===== src/rtl/lsu_pkg.sv =====
// Shared definitions for the MEM-stage load/store unit: funct3 codes,
// controller state encoding and access-size helpers.
package lsu_pkg;

  localparam logic [2:0] F3_B  = 3'b000;
  localparam logic [2:0] F3_H  = 3'b001;
  localparam logic [2:0] F3_W  = 3'b010;
  localparam logic [2:0] F3_BU = 3'b100;
  localparam logic [2:0] F3_HU = 3'b101;

  localparam int BYTE_W = 8;
  localparam int HALF_W = 16;

  typedef enum logic [2:0] {
    S_IDLE,
    S_LOAD,
    S_STORE,
    S_RMW_RD,
    S_RMW_WR
  } lsu_state_e;

  // 011/110/111 carry funct3[1]=1 and so fall into the word class
  function automatic logic f3_is_word(input logic [2:0] f3);
    return f3[1] == F3_W[1];
  endfunction

  function automatic logic f3_is_half(input logic [2:0] f3);
    return f3[1:0] == F3_H[1:0];
  endfunction

  function automatic logic f3_is_byte(input logic [2:0] f3);
    return f3[1:0] == F3_B[1:0];
  endfunction

  function automatic logic f3_is_unsigned(input logic [2:0] f3);
    return (f3 == F3_BU) || (f3 == F3_HU);
  endfunction

endpackage


===== src/rtl/lsu_mem_ctrl_if.sv =====
// Pipeline request/response and data-memory port of the load/store unit.
interface lsu_mem_ctrl_if #(
  parameter int AW = 32,
  parameter int DW = 32
);
  logic          req_valid;
  logic          req_we;
  logic [2:0]    req_funct3;
  logic [AW-1:0] req_addr;
  logic [DW-1:0] req_wdata;
  logic          ready;
  logic          load_valid;
  logic [DW-1:0] load_data;
  logic          store_done;
  logic          misalign_exc;
  logic [AW-1:0] mem_addr;
  logic [DW-1:0] mem_wdata;
  logic          mem_we;
  logic [DW-1:0] mem_rdata;

  modport slave (
    input  req_valid, req_we, req_funct3, req_addr, req_wdata, mem_rdata,
    output ready, load_valid, load_data, store_done, misalign_exc,
           mem_addr, mem_wdata, mem_we
  );

  modport master (
    output req_valid, req_we, req_funct3, req_addr, req_wdata, mem_rdata,
    input  ready, load_valid, load_data, store_done, misalign_exc,
           mem_addr, mem_wdata, mem_we
  );
endinterface


===== src/rtl/lsu_load_extend.sv =====
// Selects the byte/half/word at the given offset of a memory word and
// sign- or zero-extends it to 32 bits according to funct3.
module lsu_load_extend
  import lsu_pkg::*;
(
  input  logic [31:0] word_i,
  input  logic [1:0]  offset_i,
  input  logic [2:0]  funct3_i,
  output logic [31:0] result_o
);
  logic [BYTE_W-1:0] byte_sel;
  logic [HALF_W-1:0] half_sel;

  always_comb begin
    byte_sel = word_i[{offset_i, 3'b000} +: BYTE_W];
    // offset[0] is ignored for halves: natural alignment within the word
    half_sel = offset_i[1] ? word_i[31:16] : word_i[15:0];
    if (f3_is_word(funct3_i))
      result_o = word_i;
    else if (f3_is_half(funct3_i))
      result_o = f3_is_unsigned(funct3_i) ? {16'h0, half_sel} : {{16{half_sel[15]}}, half_sel};
    else
      result_o = f3_is_unsigned(funct3_i) ? {24'h0, byte_sel} : {{24{byte_sel[7]}}, byte_sel};
  end
endmodule


===== src/rtl/lsu_mem_ctrl.sv =====
// MEM-stage load/store initiator: one request at a time, sub-word loads
// extended, sub-word stores done as read-modify-write. LSU_MISALIGN_TRAP_EN enables misalignment traps.
module lsu_mem_ctrl
  import lsu_pkg::*;
#(
  parameter int AW = 32,
  parameter int DW = 32
) (
  input logic           clk,
  input logic           rst_n,
  lsu_mem_ctrl_if.slave bus
);
  lsu_state_e    state_q, state_d;
  logic [AW-1:0] addr_q, addr_d;
  logic [2:0]    f3_q, f3_d;
  logic [1:0]    off_q, off_d;
  logic [DW-1:0] wdata_q, wdata_d;
  logic [DW-1:0] merge_q, merge_d;
  logic [DW-1:0] ld_q, ld_d;
  logic          lv_q, lv_d, sd_q, sd_d, mis_q, mis_d;
  logic [DW-1:0] ext, merged;
  logic          misalign;

`ifdef LSU_MISALIGN_TRAP_EN
  assign misalign = (f3_is_half(bus.req_funct3) && bus.req_addr[0]) ||
                    (f3_is_word(bus.req_funct3) && (bus.req_addr[1:0] != 2'b00));
`else
  assign misalign = 1'b0;
`endif

  lsu_load_extend u_ext (
    .word_i   (bus.mem_rdata),
    .offset_i (off_q),
    .funct3_i (f3_q),
    .result_o (ext)
  );

  always_comb begin
    merged = bus.mem_rdata;
    if (f3_is_half(f3_q))
      merged[{off_q[1], 4'b0000} +: HALF_W] = wdata_q[HALF_W-1:0];
    else
      merged[{off_q, 3'b000} +: BYTE_W] = wdata_q[BYTE_W-1:0];
  end

  always_comb begin
    state_d = state_q;
    addr_d  = addr_q;
    f3_d    = f3_q;
    off_d   = off_q;
    wdata_d = wdata_q;
    merge_d = merge_q;
    ld_d    = ld_q;
    lv_d    = 1'b0;
    sd_d    = 1'b0;
    mis_d   = 1'b0;
    unique case (state_q)
      S_IDLE: begin
        if (bus.req_valid) begin
          if (misalign) begin
            mis_d = 1'b1;
          end else begin
            addr_d  = {bus.req_addr[AW-1:2], 2'b00};
            f3_d    = bus.req_funct3;
            off_d   = bus.req_addr[1:0];
            wdata_d = bus.req_wdata;
            if (!bus.req_we)                   state_d = S_LOAD;
            else if (f3_is_word(bus.req_funct3)) state_d = S_STORE;
            else                               state_d = S_RMW_RD;
          end
        end
      end
      S_LOAD: begin
        ld_d    = ext;
        lv_d    = 1'b1;
        state_d = S_IDLE;
      end
      S_STORE: begin
        sd_d    = 1'b1;
        state_d = S_IDLE;
      end
      S_RMW_RD: begin
        merge_d = merged;
        state_d = S_RMW_WR;
      end
      S_RMW_WR: begin
        sd_d    = 1'b1;
        state_d = S_IDLE;
      end
      default: state_d = S_IDLE;
    endcase
  end

  always_ff @(posedge clk or negedge rst_n) begin
    if (!rst_n) begin
      state_q <= S_IDLE;
      addr_q  <= '0;
      f3_q    <= '0;
      off_q   <= '0;
      wdata_q <= '0;
      merge_q <= '0;
      ld_q    <= '0;
      lv_q    <= 1'b0;
      sd_q    <= 1'b0;
      mis_q   <= 1'b0;
    end else begin
      state_q <= state_d;
      addr_q  <= addr_d;
      f3_q    <= f3_d;
      off_q   <= off_d;
      wdata_q <= wdata_d;
      merge_q <= merge_d;
      ld_q    <= ld_d;
      lv_q    <= lv_d;
      sd_q    <= sd_d;
      mis_q   <= mis_d;
    end
  end

  // Write strobe comes from the state register alone, so reset kills it at once
  assign bus.ready        = (state_q == S_IDLE);
  assign bus.mem_we       = (state_q == S_STORE) || (state_q == S_RMW_WR);
  assign bus.mem_wdata    = (state_q == S_STORE)  ? wdata_q :
                            (state_q == S_RMW_WR) ? merge_q : '0;
  assign bus.mem_addr     = addr_q;
  assign bus.load_data    = ld_q;
  assign bus.load_valid   = lv_q;
  assign bus.store_done   = sd_q;
  assign bus.misalign_exc = mis_q;
endmodule


===== src/flat_wrapper.sv =====
// flat-port wrapper written by rule: the top's interface ports become plain ports
module lsu_mem_ctrl_flat import lsu_pkg::*;
#(
  parameter int AW = 32,
  parameter int DW = 32
)
  (clk, rst_n, bus_req_valid, bus_req_we, bus_req_funct3, bus_req_addr, bus_req_wdata, bus_mem_rdata, bus_ready, bus_load_valid, bus_load_data, bus_store_done, bus_misalign_exc, bus_mem_addr, bus_mem_wdata, bus_mem_we);
  lsu_mem_ctrl_if #(.AW(AW), .DW(DW)) bus_i ();
  input logic clk;
  input logic rst_n;
  input wire logic [$bits(bus_i.req_valid)-1:0] bus_req_valid;
  input wire logic [$bits(bus_i.req_we)-1:0] bus_req_we;
  input wire logic [$bits(bus_i.req_funct3)-1:0] bus_req_funct3;
  input wire logic [$bits(bus_i.req_addr)-1:0] bus_req_addr;
  input wire logic [$bits(bus_i.req_wdata)-1:0] bus_req_wdata;
  input wire logic [$bits(bus_i.mem_rdata)-1:0] bus_mem_rdata;
  output wire logic [$bits(bus_i.ready)-1:0] bus_ready;
  output wire logic [$bits(bus_i.load_valid)-1:0] bus_load_valid;
  output wire logic [$bits(bus_i.load_data)-1:0] bus_load_data;
  output wire logic [$bits(bus_i.store_done)-1:0] bus_store_done;
  output wire logic [$bits(bus_i.misalign_exc)-1:0] bus_misalign_exc;
  output wire logic [$bits(bus_i.mem_addr)-1:0] bus_mem_addr;
  output wire logic [$bits(bus_i.mem_wdata)-1:0] bus_mem_wdata;
  output wire logic [$bits(bus_i.mem_we)-1:0] bus_mem_we;
  assign bus_i.req_valid = bus_req_valid;
  assign bus_i.req_we = bus_req_we;
  assign bus_i.req_funct3 = bus_req_funct3;
  assign bus_i.req_addr = bus_req_addr;
  assign bus_i.req_wdata = bus_req_wdata;
  assign bus_i.mem_rdata = bus_mem_rdata;
  assign bus_ready = bus_i.ready;
  assign bus_load_valid = bus_i.load_valid;
  assign bus_load_data = bus_i.load_data;
  assign bus_store_done = bus_i.store_done;
  assign bus_misalign_exc = bus_i.misalign_exc;
  assign bus_mem_addr = bus_i.mem_addr;
  assign bus_mem_wdata = bus_i.mem_wdata;
  assign bus_mem_we = bus_i.mem_we;
  lsu_mem_ctrl #(.AW(AW), .DW(DW)) u_core (.clk(clk), .rst_n(rst_n), .bus(bus_i));
endmodule

===== config.mk =====
export PLATFORM = asap7
export DESIGN_NAME = lsu_mem_ctrl_flat
export DESIGN_NICKNAME = d
export VERILOG_FILES = /design/src/rtl/lsu_pkg.sv /design/src/rtl/lsu_mem_ctrl_if.sv /design/src/rtl/lsu_load_extend.sv /design/src/rtl/lsu_mem_ctrl.sv /design/src/flat_wrapper.sv
export SDC_FILE = /design/constraint.sdc
export NUM_CORES = 1
export LEC_CHECK = 0
export BUFFER_PORTS_ARGS = -buffer_cell BUFx2_ASAP7_75t_R
export CAP_MARGIN = 30
export CORE_AREA = 1.2 1.2 15.5 15.7
export CORNER = BC
export DETAILED_ROUTE_END_ITERATION = 10
export DIE_AREA = 0 0 16.7 16.9
export PLACE_DENSITY = 0.84
export SLEW_MARGIN = 20
export SYNTH_ARGS = -nofsm -noshare
export SYNTH_HDL_FRONTEND = slang
export SYNTH_SLANG_ARGS = --single-unit
export TNS_END_PERCENT = 50

===== constraint.sdc =====
# times in ps, capacitances in fF
create_clock -name clk -period 210 [get_ports clk]
set_input_delay 10.5 -clock clk [delete_from_list [all_inputs] [get_ports clk]]
set_output_delay 10.5 -clock clk [all_outputs]
set_load 2 [all_outputs]

==> results.md, run 1 <==
* Status: finished with violations
* Failing checks: negative setup slack
* H-tree depth reported by CTS at 4
* Int Power at 2.79 mW
* DR pass1 iterations at 4
* Reg-to-Reg Start: u_core.state_q[2]
* Hold WC Path Type: input pin to flip-flop
* Max Buffers Root-to-Sink at 2
* Initial core utilization at 0.537
* Cell Area, Synth at 110 µm²
* Via count at 10,800
* Post-synth top area share at 0.470
* Final Cycle Share at 1.08
* Routed wire length at 3.44 mm
* Root Buffer: BUFx4
* Worst Hold Launch: bus_req_valid
* Setup-failing EPs final at 51
* Largest family of logic cells by synthesized area: compound AO/OA/AOI/OAI gates
* CP Class: flip-flop to primary output
* Simple-gate share of the synthesized area at 0.140
* RSZ-0062 raised after global routing: true
* Final min period at 227 ps
* Pwr/cell area at 26,500 nW/µm²
* Row count at 53
* Register bit total from synthesis at 136
* Crit path arrival time at 216 ps
* Area delta synth->final at 48.6%
* Power Total at 4.32 mW
* Crit start category: flip-flop
* Setup tns final at -474 ps
* Measured slew at the worst slew-check pin at 171 ps
* Critical Path RT at 200 ps
* Hold Path End: u_core.wdata_q[26]
* Final WS setup at -16.9 ps
* WL M3 at 1.81 mm
* Sequential element share of the synthesized area at 0.470
* Initial detailed-routing violation count at 390
* WL M2 at 982 µm
* Top layer in use: M5
* DPL Wire Length at 2.08 mm
* Sequential share of power at 0.372
* Clock transition at the registers of the reported paths at 12 ps
* Overall routing resource usage at 0.138
* Synth area leader: DFFASRHQNx1
* Core area at 204 µm²
* I/O pins at 204
* Max Cap Viol at 0
* Combinational power share at 0.379
* Layout Cells excl Fill at 1,543
* XOR/XNOR Fraction of Synth Area at 0
* Crit. Startpoint: u_core.state_q[2]
* Ys async rst share at 1.00
* Synth Warn # at 1
* Clock power share at 0.249
* Placed insts at 1,181
* Latest clock arrival within the worst-skew pair at 62 ps
* CP max FO at 8
* Fin. max-slew vios at 0
* Synthesized area per cell at 0.142 µm²
* FF-to-FF path depth at 7
* Synthesized instance count at 771
* Static leakage at 83.9 nW
* Net Switching at 1.53 mW
* M4 routed wirelength at 491 µm
* Dpl ws at 10.1 ps
* WL/cell at 2.23 µm
* GRT Residual Overflow at 0
* Adder-cell share of the synthesized area at 0
* Peak Freq at 4410 MHz
* DRC at 0
* Post-synthesis compound-gate area fraction at 0.299
* Final nets at 1,527
* Setup slack, reg-to-reg at -13 ps
* Reg-to-reg endpoint: u_core.bus.load_data[1]
* Final ANT Viol Nets at 0
* Die ar. at 282 µm²
* Top post-synthesis cells by area: DFFASRHQNx1, AO21x1, OAI22x1
* Dpl cell area at 132 µm²
* CTS tree: built
* Gpl congestion at 0.596
* # diodes at 0
* Final Util at 0.798
* Die Span X at 16.7 µm
* Vias/cell at 7.00
* Post-synth cell types at 29
* Hold path depth at 5
* Die height at 16.9 µm
* Final non-filler cell area at 163 µm²
* First-pass GRT wire length at 4.97 mm
* Vias in the first global route at 9,636
* Largest net degree at the start of global routing at 45
* Top_reg_cell synth: DFFASRHQNx1
* Net Sw Frac at 0.354
* CP Capture Type: primary output
* Slew HR at 0.465
* CTS Buf Count at 17
* Sink Count at 136
* Hold Slack at 1.55 ps
* Clock skew at 3.67 ps
* Hold Vio Cnt, Final at 0
* Peak supply drop at 8.92 mV
* IO Port Bufs at 200
* Share of cells above drive strength 1 at 0.493
-- cells by family after synthesis --
kind of cell,count (synthesis)
AO/OA/AOI/OAI,293
buffers and inverters,172
AND/OR/NAND/NOR,168
flip-flops,136
other,2
-- sequential cells by signal, summed over array words and instances, names as in the netlist --
name                   count
u_core.bus.load_data      32
u_core.bus.load_valid      1
u_core.bus.mem_addr       30
u_core.bus.store_done      1
u_core.f3_q                3
u_core.merge_q            32
u_core.off_q               2
u_core.state_q             3
u_core.wdata_q            32
-- cell type report --
type | instances | area (µm²)
inverters | 106 | 4.67
repair buffers | 563 | 43.4
tie cells | 139 | 6.08
multi-input cells | 461 | 48.1
clock inverters | 9 | 1.31
fillers | 784 | 41.2
clock buffers | 23 | 4.55
flip-flops and latches | 136 | 51.6
well taps | 106 | 3.09
-- layer usage --
metal	vias to the layer above	GRT usage
M1	3818	-
M2	5636	0.283
M3	1175	0.304
M4	167	0.0463
M5	0	0.0376
M6	0	0
M7	-	0
-- worst max-delay path, stage by stage (launching register included) --
cell and delay (ps):
DFFASRHQNx1 46, INVx1 11, OR3x2 38, BUFx6f 24, OAI22x1 12, BUFx3 17
-- worst max-delay path by stage --
| stage | cells after the start | endpoint |
|---|---|---|
| 6_report | 5 | bus_mem_wdata[4] |
| 5_1_grt | 5 | bus_mem_wdata[4] |
| 4_1_cts | 5 | bus_mem_we |
| 3_5_place_dp | 5 | u_core.bus.load_data[27] |
| 3_3_place_gp | 5 | u_core.bus.load_data[22] |
| 2_1_floorplan | 5 | u_core.merge_q[24] |
-- Yosys cell counts, types with 2 or more instances --
cell,n
AND2x2,21
AND2x4,9
AND3x1,41
AO21x1,95
AO21x2,3
AO221x1,16
AO32x1,8
AOI21x1,38
AOI22x1,5
BUFx2,53
BUFx3,10
BUFx6f,3
DFFASRHQNx1,136
INVx1,104
INVx2,2
NAND2x1,14
NAND2x2,2
NOR2x1,41
OA211x2,33
OA21x2,37
OA22x2,2
OAI21x1,15
OAI22x1,40
OR3x1,38
-- cell usage in the layout (no fill, tap or decap), types with 3 or more instances in the layout --
master,instances
NOR2x1,41
OAI21x1,15
AOI21x1,38
INVx1,104
OR3x1,36
BUFx2,493
TIELOx1,3
NAND2x1,14
AND2x4,9
AND2x2,21
OA211x2,33
AO21x1,95
DFFASRHQNx1,136
AO21x2,3
BUFx3,53
OA21x2,37
BUFx12,4
INVx5,5
OAI22x1,40
AND3x1,41
AO32x1,8
BUFx6f,15
AOI22x1,5
AO221x1,16
BUFx10,17
TIEHIx1,136
-- what timing repair did --
item | 4_1_cts | 5_1_grt
hold buffers | 246 | 78
cloned | 2 | 0
hold endpoints to repair | 179 | 82
setup buffers | 4 | 0
setup endpoints to repair | 34 | 57
gates resized for setup | 48 | 5
pin swaps | 13 | 1
-- power by group through the flow --
stage,Clock [mW],Sequential (mW),Combinational (mW)
global route,1.11,1.61,1.70
floorplan,0,1.56,1.06
CTS,1.07,1.60,1.56
detailed placement,0,1.61,1.39
global placement,0,1.61,1.38
finish,1.07,1.60,1.64
Power figures use the tool's default switching activity.
==> run 2, diff against run 1 <==
--- a/config.mk
+++ b/config.mk
@@ -11,7 +11,7 @@
 export CORNER = BC
 export DETAILED_ROUTE_END_ITERATION = 10
 export DIE_AREA = 0 0 16.7 16.9
-export PLACE_DENSITY = 0.84
+export PLACE_DENSITY = 0.78
 export SLEW_MARGIN = 20
 export SYNTH_ARGS = -nofsm -noshare
 export SYNTH_HDL_FRONTEND = slang
==> run 2 against run 1 <==
  * Register-to-register slack got worse by 4 ps
  * Critical path depth is 1 higher
  * Die area unchanged
  * Utilization decreased by 0.093 points
  * Worst setup slack lost 0.76 ps
  * Critical path type unchanged
  * Largest power group unchanged
  * Power fell by 1.8%
  * Via count decreased by 0.66%
  * The flow still finishes with violations (negative setup slack)
  * Clock skew shrank 0.14 ps
  * Clock power shrank 7%
  * First-iteration DRC count shrank 19%
  * Largest cell class unchanged
==> results.md, run 2 (synthesis gave the netlist of run 1 again) <==
* Status: finished with violations
* Failing checks: negative setup slack
* H-tree depth reported by CTS at 4
* Most frequent cells in the layout: BUFx2, DFFASRHQNx1, TIEHIx1, INVx1, AO21x1
* Share of cells above drive strength 1 at 0.496
* Sink Count at 136
* Slew HR at 0.550
* CP max FO at 5
* Largest net degree at the start of global routing at 54
* Core area at 204 µm²
* Vias in the first global route at 9,520
* Hold WC Path Type: input pin to flip-flop
* Root Buffer: BUFx4
* CP Capture Type: primary output
* CP Class: flip-flop to primary output
* Dpl cell area at 132 µm²
* IO Port Bufs at 200
* WL/cell at 2.16 µm
* DRC at 0
* Initial core utilization at 0.537
* Final WS setup at -17.7 ps
* Initial detailed-routing violation count at 316
* Pwr/cell area at 26,100 nW/µm²
* Area delta synth->final at 48.4%
* I/O pins at 204
* Crit start category: flip-flop
* Final Cycle Share at 1.08
* GRT Residual Overflow at 0
* Peak supply drop at 8.91 mV
* Max Cap Viol at 0
* CTS tree: built
* Most common cell after layout, fill and taps aside: BUFx2
* Final min period at 228 ps
* Clock transition at the registers of the reported paths at 11 ps
* FF-to-FF path depth at 6
* Die Span X at 16.7 µm
* Die height at 16.9 µm
* DPL Wire Length at 2.06 mm
* Clock skew at 3.53 ps
* CTS Buf Count at 17
* # diodes at 0
* Hold Vio Cnt, Final at 0
* DR pass1 iterations at 6
* Static leakage at 84.6 nW
* Critical Path RT at 200 ps
* First-pass GRT wire length at 4.86 mm
* Die ar. at 282 µm²
* Crit path arrival time at 217 ps
* Final nets at 1,533
* Overall routing resource usage at 0.134
* Row count at 53
* Gpl congestion at 0.587
* Latest clock arrival within the worst-skew pair at 62 ps
* Via count at 10,700
* Dpl ws at 13.3 ps
* Final non-filler cell area at 163 µm²
* Fin. max-slew vios at 0
* Setup-failing EPs final at 52
* Final Util at 0.797
* RSZ-0062 raised after global routing: true
* Max Buffers Root-to-Sink at 2
* Final ANT Viol Nets at 0
* Vias/cell at 6.93
* Hold path depth at 6
* Measured slew at the worst slew-check pin at 144 ps
* Routed wire length at 3.34 mm
* Peak Freq at 4390 MHz
-- run 2: cell types whose count changed in the layout (fill, tap and decap cells not counted), moves of 2 or more --
| cell | change |
|---|---|
| BUFx12 | -2 |
| BUFx3 | +5 |
| CKINVDCx5p33 | -2 |
| INVx3 | +3 |
| INVx5 | -2 |
-- run 2: power by group --
part	total (mW)	leakage, nW	switching [mW]	internal [mW]
clock	1.00	4.58	0.414	0.586
combinational	1.64	64.0	0.789	0.848
sequential	1.60	16.0	0.288	1.31
-- run 2: final timing paths --
path | startpoint | to | slack (ps)
setup / recovery | u_core.state_q[0] | bus_mem_wdata[26] | -18
hold / removal | bus_mem_rdata[7] | u_core.merge_q[7] | 2
setup reg to reg | u_core.state_q[0] | u_core.bus.load_data[20] | -17
hold reg to reg | u_core.bus.load_data[0] | u_core.bus.load_data[0] | 39
max in group asynchronous | rst_n | u_core.wdata_q[29] | 155
min in group asynchronous | rst_n | u_core.merge_q[1] | 3
-- run 2: worst max-delay path: stages, from the launching register on --
cell,delay [ps]
DFFASRHQNx1,46
INVx1,11
OR3x2,27
BUFx6f,16
BUFx6f,18
OAI22x1,13
BUFx3,18
-- run 2: routing by layer --
metal / vias to the layer above / GRT usage / wire [µm]
M1: 3829 / - / -
M2: 5719 / 0.276 / 962
M3: 1023 / 0.294 / 1770
M4: 154 / 0.0448 / 477
M5: 0 / 0.0364 / 124
M6: 0 / 0 / 0
M7: - / 0 / 0
-- run 2: cell type report --
type	count	area (µm²)
clock buffers	22	4.26
clock inverters	9	0.773
fillers	844	41.4
inverters	106	4.67
multi-input cells	461	48.2
flip-flops and latches	136	51.6
well taps	106	3.09
tie cells	139	6.08
repair buffers	569	44.0
-- run 2: through the flow --
| stage | total power [mW] | TNS [ps] | instances | hold slack (ps) |
|---|---|---|---|---|
| after detailed placement | 3.01 | 0 | 1185 | 20.3 |
| after global placement | 2.99 | 0 | 1185 | 19.6 |
| after global routing | 4.35 | -750 | 1548 | 0.104 |
| after CTS | 4.17 | -438 | 1472 | -18.4 |
| after floorplan | 2.62 | 0 | 908 | -6.40 |
| final | 4.24 | -622 | 1548 | 1.98 |
-- run 2: timing repair --
item                                    4_1_cts  5_1_grt
pin swaps                                     2        2
setup buffers                                 7        1
endpoints found under the setup margin       34       53
hold buffers                                246       75
hold endpoints to repair                    170       79
gates resized for setup                      35       18
gates cloned                                  3        0
